<file path="src/rtl/sparhixcel_pkg.sv">
// Shared definitions for the feature/weight feed engine: default widths, FSM encodings
// and the skid depth needed to absorb a full memory read pipeline.
package sparhixcel_pkg;

    localparam int DEF_N_ROWS_ARRAY    = 9;
    localparam int DEF_I_WIDTH         = 8;
    localparam int DEF_F_WIDTH         = 8;
    localparam int DEF_FEAT_ADDR_WIDTH = 16;
    localparam int DEF_W_ADDR_WIDTH    = 10;
    localparam int DEF_ROUND_WIDTH     = 3;
    localparam int DEF_MEM_RD_LATENCY  = 1;

    typedef logic [2:0] feed_state_e;

    localparam feed_state_e ST_IDLE   = 3'd0;
    localparam feed_state_e ST_LOAD_W = 3'd1;
    localparam feed_state_e ST_STREAM = 3'd2;
    localparam feed_state_e ST_SWAP   = 3'd3;
    localparam feed_state_e ST_DRAIN  = 3'd4;

    // One slot per in-flight read plus one for the word waiting on the array.
    function automatic int skid_depth(input int mem_rd_latency);
        return mem_rd_latency + 1;
    endfunction

endpackage

</file>
<file path="src/rtl/sparhixcel_skid_fifo.sv">
// Small FIFO holding feature words returned by memory until the array accepts them.
// Head is presented combinationally and forced to zero while the FIFO is empty.
module sparhixcel_skid_fifo
    import sparhixcel_pkg::*;
#(
    parameter int WIDTH = 8,
    parameter int DEPTH = 2
) (
    input  logic                       clk_i,
    input  logic                       rst_ni,
    input  logic                       push_i,
    input  logic [WIDTH-1:0]           push_data_i,
    input  logic                       pop_i,
    output logic [WIDTH-1:0]           head_o,
    output logic                       valid_o,
    output logic [$clog2(DEPTH+1)-1:0] count_o
);

    localparam int PTR_W = (DEPTH > 1) ? $clog2(DEPTH) : 1;
    localparam int CNT_W = $clog2(DEPTH + 1);

    logic [WIDTH-1:0] mem_reg [DEPTH];
    logic [PTR_W-1:0] wr_ptr_reg;
    logic [PTR_W-1:0] rd_ptr_reg;
    logic [CNT_W-1:0] count_reg;
    logic             do_pop;

    function automatic logic [PTR_W-1:0] ptr_inc(input logic [PTR_W-1:0] ptr);
        return (ptr == PTR_W'(DEPTH - 1)) ? '0 : ptr + PTR_W'(1);
    endfunction

    assign valid_o = (count_reg != '0);
    assign do_pop  = pop_i && valid_o;
    assign head_o  = valid_o ? mem_reg[rd_ptr_reg] : '0;
    assign count_o = count_reg;

    always_ff @(posedge clk_i) begin
        if (push_i) begin
            mem_reg[wr_ptr_reg] <= push_data_i;
        end
    end

    always_ff @(posedge clk_i) begin
        if (!rst_ni) begin
            wr_ptr_reg <= '0;
            rd_ptr_reg <= '0;
            count_reg  <= '0;
        end else begin
            if (push_i) begin
                wr_ptr_reg <= ptr_inc(wr_ptr_reg);
            end
            if (do_pop) begin
                rd_ptr_reg <= ptr_inc(rd_ptr_reg);
            end
            case ({push_i, do_pop})
                2'b10:   count_reg <= count_reg + CNT_W'(1);
                2'b01:   count_reg <= count_reg - CNT_W'(1);
                default: count_reg <= count_reg;
            endcase
        end
    end

endmodule

</file>
<file path="src/rtl/sparhixcel_feed_engine.sv">
// Feeds the systolic array: sweeps the feature address range once per weight round,
// double-buffers the weight word and skid-buffers returning feature words.
module sparhixcel_feed_engine
    import sparhixcel_pkg::*;
#(
    parameter int N_ROWS_ARRAY    = DEF_N_ROWS_ARRAY,
    parameter int I_WIDTH         = DEF_I_WIDTH,
    parameter int F_WIDTH         = DEF_F_WIDTH,
    parameter int FEAT_ADDR_WIDTH = DEF_FEAT_ADDR_WIDTH,
    parameter int W_ADDR_WIDTH    = DEF_W_ADDR_WIDTH,
    parameter int ROUND_WIDTH     = DEF_ROUND_WIDTH,
    parameter int MEM_RD_LATENCY  = DEF_MEM_RD_LATENCY
) (
    input  logic                              clk_i,
    input  logic                              general_rst_ni,
    input  logic                              start_i,
    input  logic [FEAT_ADDR_WIDTH-1:0]        start_addr_feature_i,
    input  logic [FEAT_ADDR_WIDTH-1:0]        end_addr_feature_i,
    input  logic [W_ADDR_WIDTH-1:0]           weight_base_addr_i,
    input  logic [ROUND_WIDTH-1:0]            n_round_weight_i,
    output logic                              feat_rd_en_o,
    output logic [FEAT_ADDR_WIDTH-1:0]        feat_addr_o,
    input  logic [N_ROWS_ARRAY*I_WIDTH-1:0]   feat_data_i,
    output logic                              w_rd_en_o,
    output logic [W_ADDR_WIDTH-1:0]           w_addr_o,
    input  logic [N_ROWS_ARRAY*F_WIDTH-1:0]   w_data_i,
    output logic [N_ROWS_ARRAY*I_WIDTH-1:0]   in_feature_o,
    output logic                              in_feature_valid_o,
    input  logic                              array_ready_i,
    output logic [N_ROWS_ARRAY*F_WIDTH-1:0]   f_weight_o,
    output logic                              weight_swap_o,
    output logic [ROUND_WIDTH-1:0]            round_o,
    output logic                              busy_o,
    output logic                              done_o,
    output logic                              config_err_o
);

    localparam int SKID_DEPTH = skid_depth(MEM_RD_LATENCY);
    localparam int FEAT_W     = N_ROWS_ARRAY * I_WIDTH;
    localparam int WGT_W      = N_ROWS_ARRAY * F_WIDTH;
    localparam int CNT_W      = $clog2(SKID_DEPTH + 1);

    feed_state_e                 state_reg, state_next;
    logic [FEAT_ADDR_WIDTH-1:0]  start_addr_reg, end_addr_reg;
    logic [FEAT_ADDR_WIDTH-1:0]  feat_addr_reg, pop_addr_reg;
    logic [W_ADDR_WIDTH-1:0]     base_reg;
    logic [ROUND_WIDTH-1:0]      n_round_reg, round_reg;
    logic                        issue_done_reg;
    logic [WGT_W-1:0]            active_reg, shadow_reg;
    logic                        shadow_valid_reg, swap_reg, err_reg;
    logic [MEM_RD_LATENCY-1:0]   feat_pipe_reg, feat_pipe_next;
    logic [MEM_RD_LATENCY-1:0]   w_pipe_reg, w_pipe_next;

    logic                        cfg_ok, start_ok, feat_ret, w_ret;
    logic                        fifo_valid, pop, last_pop, more_rounds, swap_go, feat_issue;
    logic [FEAT_W-1:0]           fifo_head;
    logic [CNT_W-1:0]            fifo_count;
    logic [ROUND_WIDTH:0]        round_p1, round_p2, n_ext;
    logic                        w_rd_next;
    logic [W_ADDR_WIDTH-1:0]     w_addr_next;
    int                          occ;

    assign cfg_ok      = (n_round_weight_i != '0) && (end_addr_feature_i >= start_addr_feature_i);
    assign start_ok    = general_rst_ni && (state_reg == ST_IDLE) && start_i && cfg_ok;
    assign feat_ret    = feat_pipe_reg[MEM_RD_LATENCY-1];
    assign w_ret       = w_pipe_reg[MEM_RD_LATENCY-1];
    assign pop         = fifo_valid && array_ready_i;
    assign last_pop    = pop && (pop_addr_reg == end_addr_reg);
    assign round_p1    = {1'b0, round_reg} + (ROUND_WIDTH+1)'(1);
    assign round_p2    = {1'b0, round_reg} + (ROUND_WIDTH+1)'(2);
    assign n_ext       = {1'b0, n_round_reg};
    assign more_rounds = round_p1 < n_ext;
    assign swap_go     = (state_reg == ST_SWAP) && shadow_valid_reg;

    // Count the word being popped this cycle as already gone so a full-rate stream never stalls.
    assign occ        = int'(fifo_count) + $countones(feat_pipe_reg) - int'(pop);
    assign feat_issue = (state_reg == ST_STREAM) && !issue_done_reg && (occ < SKID_DEPTH);

    always_comb begin
        w_rd_next   = 1'b0;
        w_addr_next = '0;
        case (state_reg)
            ST_IDLE: if (start_ok) begin
                w_rd_next   = 1'b1;
                w_addr_next = weight_base_addr_i;
            end
            ST_LOAD_W: if (w_ret && (n_round_reg > ROUND_WIDTH'(1))) begin
                w_rd_next   = 1'b1;
                w_addr_next = base_reg + W_ADDR_WIDTH'(1);
            end
            ST_SWAP: if (swap_go && (round_p2 < n_ext)) begin
                w_rd_next   = 1'b1;
                w_addr_next = base_reg + W_ADDR_WIDTH'(round_p2);
            end
            default: ;
        endcase
    end

    always_comb begin
        state_next = state_reg;
        case (state_reg)
            ST_IDLE:   if (start_ok) state_next = ST_LOAD_W;
            ST_LOAD_W: if (w_ret) state_next = ST_STREAM;
            ST_STREAM: if (last_pop) state_next = more_rounds ? ST_SWAP : ST_DRAIN;
            ST_SWAP:   if (shadow_valid_reg) state_next = ST_STREAM;
            ST_DRAIN:  state_next = ST_IDLE;
            default:   state_next = ST_IDLE;
        endcase
    end

    genvar gi;
    generate
        for (gi = 0; gi < MEM_RD_LATENCY; gi++) begin : g_rd_pipe
            if (gi == 0) begin : g_head
                assign feat_pipe_next[gi] = feat_issue;
                assign w_pipe_next[gi]    = w_rd_next;
            end else begin : g_tail
                assign feat_pipe_next[gi] = feat_pipe_reg[gi-1];
                assign w_pipe_next[gi]    = w_pipe_reg[gi-1];
            end
        end
    endgenerate

    always_ff @(posedge clk_i) begin
        if (!general_rst_ni) begin
            state_reg        <= ST_IDLE;
            start_addr_reg   <= '0;
            end_addr_reg     <= '0;
            feat_addr_reg    <= '0;
            pop_addr_reg     <= '0;
            base_reg         <= '0;
            n_round_reg      <= '0;
            round_reg        <= '0;
            issue_done_reg   <= 1'b0;
            active_reg       <= '0;
            shadow_reg       <= '0;
            shadow_valid_reg <= 1'b0;
            swap_reg         <= 1'b0;
            err_reg          <= 1'b0;
            feat_pipe_reg    <= '0;
            w_pipe_reg       <= '0;
        end else begin
            state_reg     <= state_next;
            feat_pipe_reg <= feat_pipe_next;
            w_pipe_reg    <= w_pipe_next;
            swap_reg      <= swap_go;
            err_reg       <= (state_reg == ST_IDLE) && start_i && !cfg_ok;
            if (start_ok) begin
                start_addr_reg   <= start_addr_feature_i;
                end_addr_reg     <= end_addr_feature_i;
                base_reg         <= weight_base_addr_i;
                n_round_reg      <= n_round_weight_i;
                round_reg        <= '0;
                feat_addr_reg    <= start_addr_feature_i;
                pop_addr_reg     <= start_addr_feature_i;
                issue_done_reg   <= 1'b0;
                shadow_valid_reg <= 1'b0;
            end
            // The only read outstanding in LOAD_W is round 0; every later return is a prefetch.
            if (w_ret && (state_reg == ST_LOAD_W)) begin
                active_reg <= w_data_i;
            end else if (w_ret) begin
                shadow_reg       <= w_data_i;
                shadow_valid_reg <= 1'b1;
            end
            if (feat_issue) begin
                if (feat_addr_reg == end_addr_reg) begin
                    issue_done_reg <= 1'b1;
                end else begin
                    feat_addr_reg <= feat_addr_reg + FEAT_ADDR_WIDTH'(1);
                end
            end
            if (pop) begin
                pop_addr_reg <= pop_addr_reg + FEAT_ADDR_WIDTH'(1);
            end
            if (swap_go) begin
                active_reg       <= shadow_reg;
                shadow_valid_reg <= 1'b0;
                round_reg        <= round_reg + ROUND_WIDTH'(1);
                feat_addr_reg    <= start_addr_reg;
                pop_addr_reg     <= start_addr_reg;
                issue_done_reg   <= 1'b0;
            end
        end
    end

    sparhixcel_skid_fifo #(
        .WIDTH (FEAT_W),
        .DEPTH (SKID_DEPTH)
    ) u_skid_fifo (
        .clk_i       (clk_i),
        .rst_ni      (general_rst_ni),
        .push_i      (feat_ret),
        .push_data_i (feat_data_i),
        .pop_i       (pop),
        .head_o      (fifo_head),
        .valid_o     (fifo_valid),
        .count_o     (fifo_count)
    );

    assign feat_rd_en_o       = feat_issue;
    assign feat_addr_o        = feat_issue ? feat_addr_reg : '0;
    assign w_rd_en_o          = w_rd_next;
    assign w_addr_o           = w_addr_next;
    assign in_feature_o       = fifo_head;
    assign in_feature_valid_o = fifo_valid;
    assign f_weight_o         = active_reg;
    assign weight_swap_o      = swap_reg;
    assign round_o            = round_reg;
    assign busy_o             = (state_reg != ST_IDLE) && (state_reg != ST_DRAIN);
    assign done_o             = (state_reg == ST_DRAIN);
    assign config_err_o       = err_reg;

endmodule

</file>
<file path="config.mk">
export PLATFORM = ihp-sg13g2
export DESIGN_NAME = sparhixcel_feed_engine
export DESIGN_NICKNAME = d
export VERILOG_FILES = /design/src/rtl/sparhixcel_pkg.sv /design/src/rtl/sparhixcel_skid_fifo.sv /design/src/rtl/sparhixcel_feed_engine.sv
export SDC_FILE = /design/constraint.sdc
export NUM_CORES = 1
export LEC_CHECK = 0
export BUFFER_PORTS_ARGS = -buffer_cell sg13g2_buf_2
export CAP_MARGIN = 25
export CORE_UTILIZATION = 55
export DETAILED_ROUTE_END_ITERATION = 7
export PLACE_DENSITY = 0.8
export REMOVE_ABC_BUFFERS = 1
export SYNTH_ARGS = -nofsm -noshare
export SYNTH_HDL_FRONTEND = slang
export SYNTH_SLANG_ARGS = --single-unit
export TNS_END_PERCENT = 10
</file>
<file path="constraint.sdc">
create_clock -name clk_i -period 2.3 [get_ports clk_i]
set_clock_uncertainty 0.05 [all_clocks]
set_input_delay 0.115 -clock clk_i [delete_from_list [all_inputs] [get_ports clk_i]]
set_output_delay 0.115 -clock clk_i [all_outputs]
set_load 0.01 [all_outputs]
</file>
; Word level (Yosys, flattened, before mapping)
; Memory sizes are Yosys's and may differ from the RTL's. A register that Yosys moved wholly into a read port is not among the register bits.
; Index checks and enable logic that the tools add are counted.
[classes]
add_sub_neg = 13
n_mul = 0
n_div = 0
order_cmp = 5
eq_ne = 13
shifts = 0
muxes = 40
bitwise = 2
n_reduce_logical = 29
[ops]
columns = operator, count
row1 = $mux 72, 3
row2 = $mux 16, 8
row3 = $add 16x1->16 const B, 2
row4 = $eq 16x16->1, 2
row5 = $mux 10, 3
row6 = $pmux 10 s3, 1
row7 = $mux 3, 7
row8 = $ge 16x16->1, 1
row9 = $logic_and 1x1->1, 16
row10 = $mux 1, 15
row11 = $pmux 3 s4, 1
row12 = $add 10x1->10 const B, 1
row13 = $add 10x4->10, 1
row14 = $reduce_bool 3->1, 3
row15 = $lt 4x3->1, 2
row16 = $ne 2x2->1 const B, 4
row17 = $reduce_bool 2->1, 4
row18 = $eq 3x2->1 const B, 2
row19 = $add 3x1->4 const B, 1
row20 = $add 3x2->4 const B, 1
row21 = $lt 4x3->1 const B, 1
row22 = $pmux 2 s2, 1
row23 = $reduce_and 4->1, 1
row24 = $sub 3x1->4, 1
row25 = 17 further kinds, 20
[word_totals]
regBits = 237
latchBits = 0
mem_bits_rw = 144
mem_bits_ro = 0
in_bits = 193
output_inout_bits = 180
word_cells = 122
memories = 1
[mem_list]
columns = memory, words, word_bits, rd, rd_ports_with_merged_regs, write_ports, line_no
row1 = u_skid_fifo.mem_reg, 2, 72, 1, 1, 1, sparhixcel_skid_fifo.sv:22  ; logic [WIDTH-1:0] mem_reg [DEPTH];

; Logic depth before layout (Yosys ltp)
; Gate-level depths: netlist of run 1.
[depth]
ltp_word = 8
ltp_mapped = 12
mapped_depth_nobuf = 8

; Hierarchy
; Synthesis of run 1 repeated with hierarchy kept, for this count alone.
[unflattened]
cells_unflattened = 2095
area_unflattened_um2 = 36753.8
[modules_own_cells]
columns = mod, instances, cells_each, area_each_um2, seq_area_each_um2
row1 = sparhixcel_feed_engine, 1, 1522, 23788.1, 11414.4
row2 = sparhixcel_skid_fifo, 1, 573, 12965.7, 7299.3

; Worst setup path after synthesis of run 1
; No wires, ideal clock.
[synth_path]
kind = input to register
startpoint = in start_addr_feature_i[15]
endpoint = reg state_reg[0]
setup_ps = 122
arrival_ps = 1309
t_required_ps = 2128
slack_ps = 820
stages = 11
path_buffers = 4
cell_sequence = buf_16 -> xor2_1 -> nor3_2 -> a221oi_1 -> buf_2 -> nor2b_2 -> a221oi_1 -> buf_8 -> buf_16 -> o21ai_1 -> mux2_1
[synth_via]
elab_chain_cells = 5
[synth_rtl]
columns = item, line_no
row1 = "start, declared", sparhixcel_feed_engine.sv:17  ; input logic [FEAT_ADDR_WIDTH-1:0] start_addr_feature_i,
row2 = $ge 16x16->1, sparhixcel_feed_engine.sv:63  ; assign cfg_ok = (n_round_weight_i != '0) && (end_addr_feature_i >= start_addr_feature_i);
row3 = $logic_and 1x1->1, sparhixcel_feed_engine.sv:63
row4 = $logic_and 1x1->1, sparhixcel_feed_engine.sv:64  ; assign start_ok = general_rst_ni && (state_reg == ST_IDLE) && start_i && cfg_ok;
row5 = $ne 2x2->1 (no line), --
row6 = $reduce_and 4->1 (no line), --
row7 = "end signal, assigned", sparhixcel_feed_engine.sv:143  ; state_reg <= state_next;
row8 = "end, declared", sparhixcel_feed_engine.sv:43  ; feed_state_e state_reg, state_next;
; No other way between the ends.
; A chain may end at the register's enable or synchronous reset.

; Worst setup path after layout of run 1
[layout_path]
startpoint = in start_addr_feature_i[13]
endpoint = out w_addr_o[1]
[layout_via]
elab_chain_cells = 5
[layout_rtl]
columns = item, line_no
row1 = $ge 16x16->1, sparhixcel_feed_engine.sv:63
row2 = $logic_and 1x1->1, sparhixcel_feed_engine.sv:63
row3 = $logic_and 1x1->1, sparhixcel_feed_engine.sv:64
row4 = $mux 10, sparhixcel_feed_engine.sv:83  ; ST_IDLE: if (start_ok) begin
row5 = $pmux 10 s3, sparhixcel_feed_engine.sv:82  ; case (state_reg)
row6 = "end, declared", sparhixcel_feed_engine.sv:25  ; output logic [W_ADDR_WIDTH-1:0] w_addr_o,
; No other way between the ends.

==> summary.md, run 1 <==
| Metric | Value |
|---|---|
| Status | `finished clean` |
| Worst-path fanout max | `7` |
| CTS tree | `done` |
| Pwr Total | `16.5 mW` |
| Nets@finish | `3,510` |
| XOR/XNOR share of the synthesized area | `2.43%` |
| Hold depth | `4` |
| # H-tree levels | `3` |
| Die Ht | `295 um` |
| Post-synthesis sequential area ratio | `50.5%` |
| DR vias | `20.1k` |
| # DRC | `0` |
| Vias per inst | `6.06` |
| Maximum vdd drop | `15.5 mV` |
| Root cell of the clock tree | `buf_8` |
| Row cnt | `68` |
| Global route overflow | `0` |
| CTS clk-pin slew, worst paths | `0.03 ns` |
| Synth Area per Inst | `16.2 um2` |
| Leakage | `1490 nW` |
| Area growth from synthesis to layout | `31.1%` |
| Largest family of logic cells by synthesized area | `simple AND/OR/NAND/NOR gates` |
| Worst-Skew Late Latency | `0.33 ns` |
| Core Area | `0.0666 mm2` |
| Number of inserted diodes | `0` |
| Number of max-cap violations | `0` |
| Total track usage | `13.8%` |
| Pin count of the biggest net entering global routing | `9` |
| Most area-consuming cells after synthesis | `dfrbpq_1, a21oi_1, nand2_1, mux2_1, buf_1` |
| Worst Path Required | `2.13 ns` |
| Hold_sp | `array_ready_i` |
| Startpoint types | `primary input` |
| Synth warn | `1` |
| R2r setup slk | `0.26 ns` |
| Fin. max-slew vios | `0` |
| Initial antenna violation count | `0` |
| Critical Path End Type | `output port` |
| Synth Instances | `2,285` |
| Setup TNS | `0 ns` |
| Post-synthesis mux area share | `7.29%` |
| Simple-gate share of the synthesized area | `19.1%` |
| Max reg flops | `144` |
| Worst Tran Pin Value | `0.529 ns` |
| Initial core utilization | `55.6%` |
| Max-fanout violation count | `0` |
| First-pass GRT wire length | `142,000 um` |
| Well-tap cell count | `0` |
| DP HPWL | `67,200 um` |
| Clock power frac | `31.7%` |
| Synth top area share | `50.5%` |
| Compound-Gate Fraction of Synth Area | `14.0%` |
| Post-synth cell types | `36` |
| Worst reg2reg path depth | `9` |
| Vias in the first global route | `19.6k` |
| # setup viols final | `0` |
| Comb power frac | `8.4%` |
| DR WL/cell | `28.2 um` |
| Fin crit share | `95.9%` |
| Drt first pass iters | `5` |
| Hold path endpoint | `u_skid_fifo.count_o[1]$_SDFFE_PN0P_` |
| Hold/Removal Path Class | `in -> reg` |
| Ports | `373` |
| Minimum clock period | `2.21 ns` |
| Port-buffer cells | `372` |
| # fillers | `2,820` |
| Worst Path Arrival | `2.04 ns` |
| Share of layout cells above drive strength 1 | `14.0%` |
| Int Pwr | `13.7 mW` |
| Cell Pwr Density | `340 mW/mm2` |
| Worst flop-to-flop path endpoint | `f_weight_o[28]$_SDFFE_PN0P_` |
| Flop pwr share | `60.0%` |
| Die Area | `0.0868 mm2` |
| Switching power | `2.84 mW` |
| Initial drt markers | `1,904` |
| Clk sinks | `382` |
| Sw Ratio | `17.2%` |
| RSZ-0062 raised after global routing | `no` |
| Placer Congestion | `0.558` |
| Final Hold Vio Count | `0` |
| Synthesized area | `0.0371 mm2` |
| Final wirelength | `93,500 um` |
| Buffers from clock root to sink, at most | `3` |
| CTS Buf Count | `57` |
| Crit path kind | `in -> out` |
| Reg2reg start | `state_reg[1]$_SDFFE_PN0P_` |
| Slew Limit Headroom | `78.9%` |
| Post-DRT Antenna Nets | `0` |
| Cell accounting for the most synthesized area | `dfrbpq_1` |
| Die Width | `295 um` |
| Synthesis-stage register bit count | `382` |
| Fmax | `0.453 GHz` |
-- layout by cell type, fill, tap and decap left out, types with 64 or more instances in the layout --
cell,Yosys,layout
dfrbpq_1,382,382
o21ai_1,80,80
buf_2,37,386
mux2_1,149,149
nand3_1,68,68
tiehi,1,382
nor2_1,128,128
nand2b_1,103,103
nand2_1,435,434
a21oi_1,352,352
inv_1,65,64
buf_1,166,236
dlygate4sd3_1,0,190
-- power groups by stage --
stage / sequential (mW) / combinational, mW / clock (mW)
final: 9.92 / 1.38 / 5.23
after global routing: 9.96 / 1.51 / 5.50
after CTS: 9.90 / 1.31 / 5.23
after detailed placement: 9.98 / 1.10 / 0
after global placement: 9.95 / 1.06 / 0
after floorplan: 9.89 / 0.727 / 0
-- metrics by stage --
step           cells  cell area, um2  hold WS, ns  setup slack (ns)  util (%)
2_1_floorplan   2439           37700        0.147             -3.25         -
3_3_place_gp    3065           43000        0.237             0.374      64.6
3_5_place_dp    3065           43000        0.241             0.319      64.6
4_1_cts         3313           48500       0.0278            0.0204      72.9
5_1_grt         3316           48600       0.0397           0.00123      72.9
6_report        3316           48600       0.0535            0.0945      72.9
-- worst max path at each step --
stage	startpoint	endpoint	slack, ns	depth (start not counted)
floorplan	state_reg[0]$_SDFFE_PN0P_	pop_addr_reg[5]$_SDFFE_PN0P_	-3.25	7
global placement	start_addr_feature_i[15]	w_addr_o[4]	0.37	12
detailed placement	start_addr_feature_i[15]	w_addr_o[1]	0.32	12
CTS	start_addr_feature_i[13]	w_addr_o[4]	0.02	13
global route	end_addr_feature_i[8]	w_addr_o[1]	0.001	13
finish	start_addr_feature_i[13]	w_addr_o[1]	0.09	13
-- logic make-up (layout without fill, tap and decap cells) --
group	Yosys count	in the layout
DFF	382	382
and+or+nand+nor	869	869
other	1	382
buffers and inverters	293	943
muxes	149	149
xor gates and xnor gates	62	62
AOI/OAI and AO/OA	529	529
-- metal layers --
| metal | global-route usage [%] | up-vias | wire length, um |
|---|---|---|---|
| Metal5 | 0 | - | 51 |
| Metal4 | 0.887 | 13 | 7070 |
| Metal1 | - | 9656 | - |
| Metal2 | 36.7 | 9411 | 49600 |
| Metal3 | 19.4 | 1008 | 36800 |
-- what timing repair did --
| item | 4_1_cts | 5_1_grt |
|---|---|---|
| endpoints found under the hold margin | 309 | 0 |
| setup buffers | 0 | 3 |
| setup endpoints to repair | 0 | 10 |
| gates resized for setup | 0 | 7 |
| hold buffers | 190 | 0 |
-- cell usage after synthesis, drive strengths merged --
| cell | n |
|---|---|
| a22oi | 7 |
| a221oi | 33 |
| inv | 66 |
| xnor2 | 18 |
| nand2b | 103 |
| dfrbpq | 382 |
| xor2 | 44 |
| o21ai | 80 |
| nand3b | 6 |
| buf | 227 |
| or2 | 7 |
| nor4 | 19 |
| nor3 | 20 |
| mux2 | 149 |
| nor2 | 130 |
| tiehi | 1 |
| nand3 | 68 |
| nor2b | 17 |
| and4 | 9 |
| nand2 | 436 |
| and2 | 27 |
| and3 | 10 |
| nand4 | 17 |
| a21o | 56 |
| a21oi | 353 |
-- critical path, cell delays in order --
cell	delay, ns
dlygate4sd3_1	0.36
buf_2	0.10
nor2b_1	0.09
nor3_2	0.10
nand4_1	0.19
or2_1	0.17
a221oi_1	0.22
buf_2	0.16
buf_4	0.12
buf_2	0.12
nand3_1	0.12
o21ai_1	0.07
buf_2	0.12
-- final cells by class --
class	count	area, um2	area share (%)
Sequential cell	382	18700	38.5
Multi-Input combinational cell	1609	15900	32.7
Timing Repair Buffer	819	8460	17.4
Inverter	66	363	0.747
Clock inverter	1	7.26	0.0149
Tie cell	382	2770	5.71
Clock buffer	57	2390	4.92
(Power assumes the default switching activity.)
==> inputs of run 2 (changes only) <==
==> constraint.sdc (replaced) <==
create_clock -name clk_i -period 2.3 [get_ports clk_i]
set_clock_uncertainty 0.05 [all_clocks]
set_input_delay 0.345 -clock clk_i [delete_from_list [all_inputs] [get_ports clk_i]]
set_output_delay 0.345 -clock clk_i [all_outputs]
set_load 0.01 [all_outputs]
==> run 2 against run 1 <==
Against the previous run: global-route usage down 1.4 points; first-iteration DRC count down 38%; clock power down 0.8%; sequential share of layout area up 2.5 points; core utilization down 4.5 points; die area unchanged; power down 1.7%; via count down 8.7%; critical path depth down 2.
==> summary.md, run 2 (synthesis gave the netlist of run 1 again) <==
| Metric | Value |
|---|---|
| Status | `finished clean` |
| Die Ht | `295 um` |
| Well-tap cell count | `0` |
| Vias per inst | `5.84` |
| Metal4 WL | `4070 um` |
| Die Area | `0.0868 mm2` |
| Non-Filler Instances | `3,140` |
| Global route overflow | `0` |
| Worst-path fanout max | `6` |
| # DRC | `0` |
| Crit path kind | `in -> out` |
| Placer Congestion | `0.571` |
| # H-tree levels | `3` |
| Worst Path Required | `1.90 ns` |
| Final wirelength | `84,800 um` |
| DR WL/cell | `27.0 um` |
| Wl on Metal2 | `45,200 um` |
| Post-DRT Antenna Nets | `0` |
| CTS clk-pin slew, worst paths | `0.02 ns` |
| Final core occ | `68.4%` |
| Area growth from synthesis to layout | `23.0%` |
| Initial drt markers | `1,182` |
| Number of inserted diodes | `0` |
| Initial core utilization | `55.6%` |
| Number of hold buffers added after CTS | `0` |
| Port-buffer cells | `372` |
| Max-fanout violation count | `0` |
| Core Area | `0.0666 mm2` |
| Most common cell after layout, fill and taps aside | `nand2_1` |
| Cells after DPL | `3,067` |
| Vias in the first global route | `18.4k` |
| Hold WS | `0.150 ns` |
| Worst-Skew Late Latency | `0.33 ns` |
| Drt first pass iters | `5` |
| # setup viols final | `0` |
| Critical Path End Type | `output port` |
| Worst Tran Pin Value | `0.539 ns` |
| Number of max-cap violations | `0` |
| WL Metal3 | `35,500 um` |
| Ports | `373` |
| Max reg flops | `144` |
| Reg2reg start | `state_reg[1]$_SDFFE_PN0P_` |
| CTS Buf Count | `57` |
| Total track usage | `12.4%` |
| Buffers from clock root to sink, at most | `3` |
| Pre-CTS WS | `-0.242 ns` |
| Fin. max-slew vios | `0` |
| Final Hold Vio Count | `0` |
| Fmax | `0.459 GHz` |
| DR vias | `18.3k` |
| Worst Path Arrival | `1.78 ns` |
| Die Width | `295 um` |
| Worst reg2reg path depth | `15` |
| Clk sinks | `382` |
| Hold_sp | `w_data_i[10]` |
| Hold path endpoint | `shadow_reg[10]$_SDFFE_PN0P_` |
| Worst flop-to-flop path endpoint | `base_reg[1]$_SDFFE_PN0P_` |
| Minimum clock period | `2.18 ns` |
| Root cell of the clock tree | `buf_8` |
| Commonest non-fill, non-tap cells in the layout | `nand2_1, buf_2, dfrbpq_1, tiehi, a21oi_1` |
| Share of layout cells above drive strength 1 | `14.9%` |
| Cell Pwr Density | `357 mW/mm2` |
| Initial antenna violation count | `0` |
| Maximum vdd drop | `13.6 mV` |
| DP HPWL | `68,100 um` |
| Fin crit share | `94.7%` |
| Final setup margin | `0.122 ns` |
| Slew Limit Headroom | `78.5%` |
| CTS tree | `done` |
| Row cnt | `68` |
| R2r setup slk | `0.19 ns` |
| Hold/Removal Path Class | `in -> reg` |
| Hold depth | `3` |
| First-pass GRT wire length | `128,000 um` |
| Startpoint types | `primary input` |
| RSZ-0062 raised after global routing | `yes` |
| Leakage | `1590 nW` |
| Pin count of the biggest net entering global routing | `9` |
| Nets@finish | `3,334` |
==> run 2: routing by layer <==
layer	up-vias	global-route usage [%]	part of all wire, %
Metal5	-	0	0.0012
Metal4	2	0.690	4.8
Metal3	591	18.6	42
Metal2	8445	31.4	53
Metal1	9303	-	-
==> run 2: worst max path at each step <==
stage               slack, ns  cells after the start                    start                      endpoint
floorplan               -3.32                      7           general_rst_ni  pop_addr_reg[5]$_SDFFE_PN0P_
global placement        -0.14                     11  start_addr_feature_i[2]   feat_addr_reg[0]$_SDFF_PN0_
detailed placement      -0.24                     11  start_addr_feature_i[2]  feat_addr_reg[14]$_SDFF_PN0_
CTS                     0.001                      9  round_o[2]$_SDFFE_PN0P_                   w_addr_o[7]
global route            -0.04                     10  round_o[2]$_SDFFE_PN0P_                   w_addr_o[5]
finish                   0.12                     11  start_addr_feature_i[2]                   w_addr_o[6]
==> run 2: through the flow <==
step	instance area, um2	setup TNS, ns	total power [mW]
final	45600	0	16.2
after global routing	45600	-0.148	16.7
after CTS	45400	0	16.2
after detailed placement	43000	-9.17	11.1
after global placement	43000	-3.50	11.0
after floorplan	37700	-516.57	10.6
==> run 2: power by group <==
group          switching [mW]  total [mW]  internal, mW
Clock                    1.88        5.19          3.31
Combinational           0.616        1.16         0.543
Sequential              0.232        9.90          9.67
==> run 2: layout make-up <==
cell class                 instances  area, um2
timing repair buffer             643       5420
inverter                          66        361
tie                              382       2770
multi-input combinational       1609      15900
sequential                       382      18700
clock inverter                     1       7.26
clock buffer                      57       2390
fill                            3180      21000
==> run 2: repair_timing <==
action | in CTS | in global routing
resized for setup | 1 | 14
endpoints found under the setup margin | 15 | 28
setup buffers | 2 | 13
pin swaps | 1 | 9
==> run 2: worst max-delay path, stage by stage <==
cell and delay, ns:
buf_2 0.07, nand2b_1 0.12, a221oi_1 0.22, a21o_1 0.21, a21oi_2 0.09, a221oi_1 0.16, buf_2 0.16, buf_4 0.12
nand3_1 0.12, o21ai_1 0.07, buf_2 0.10
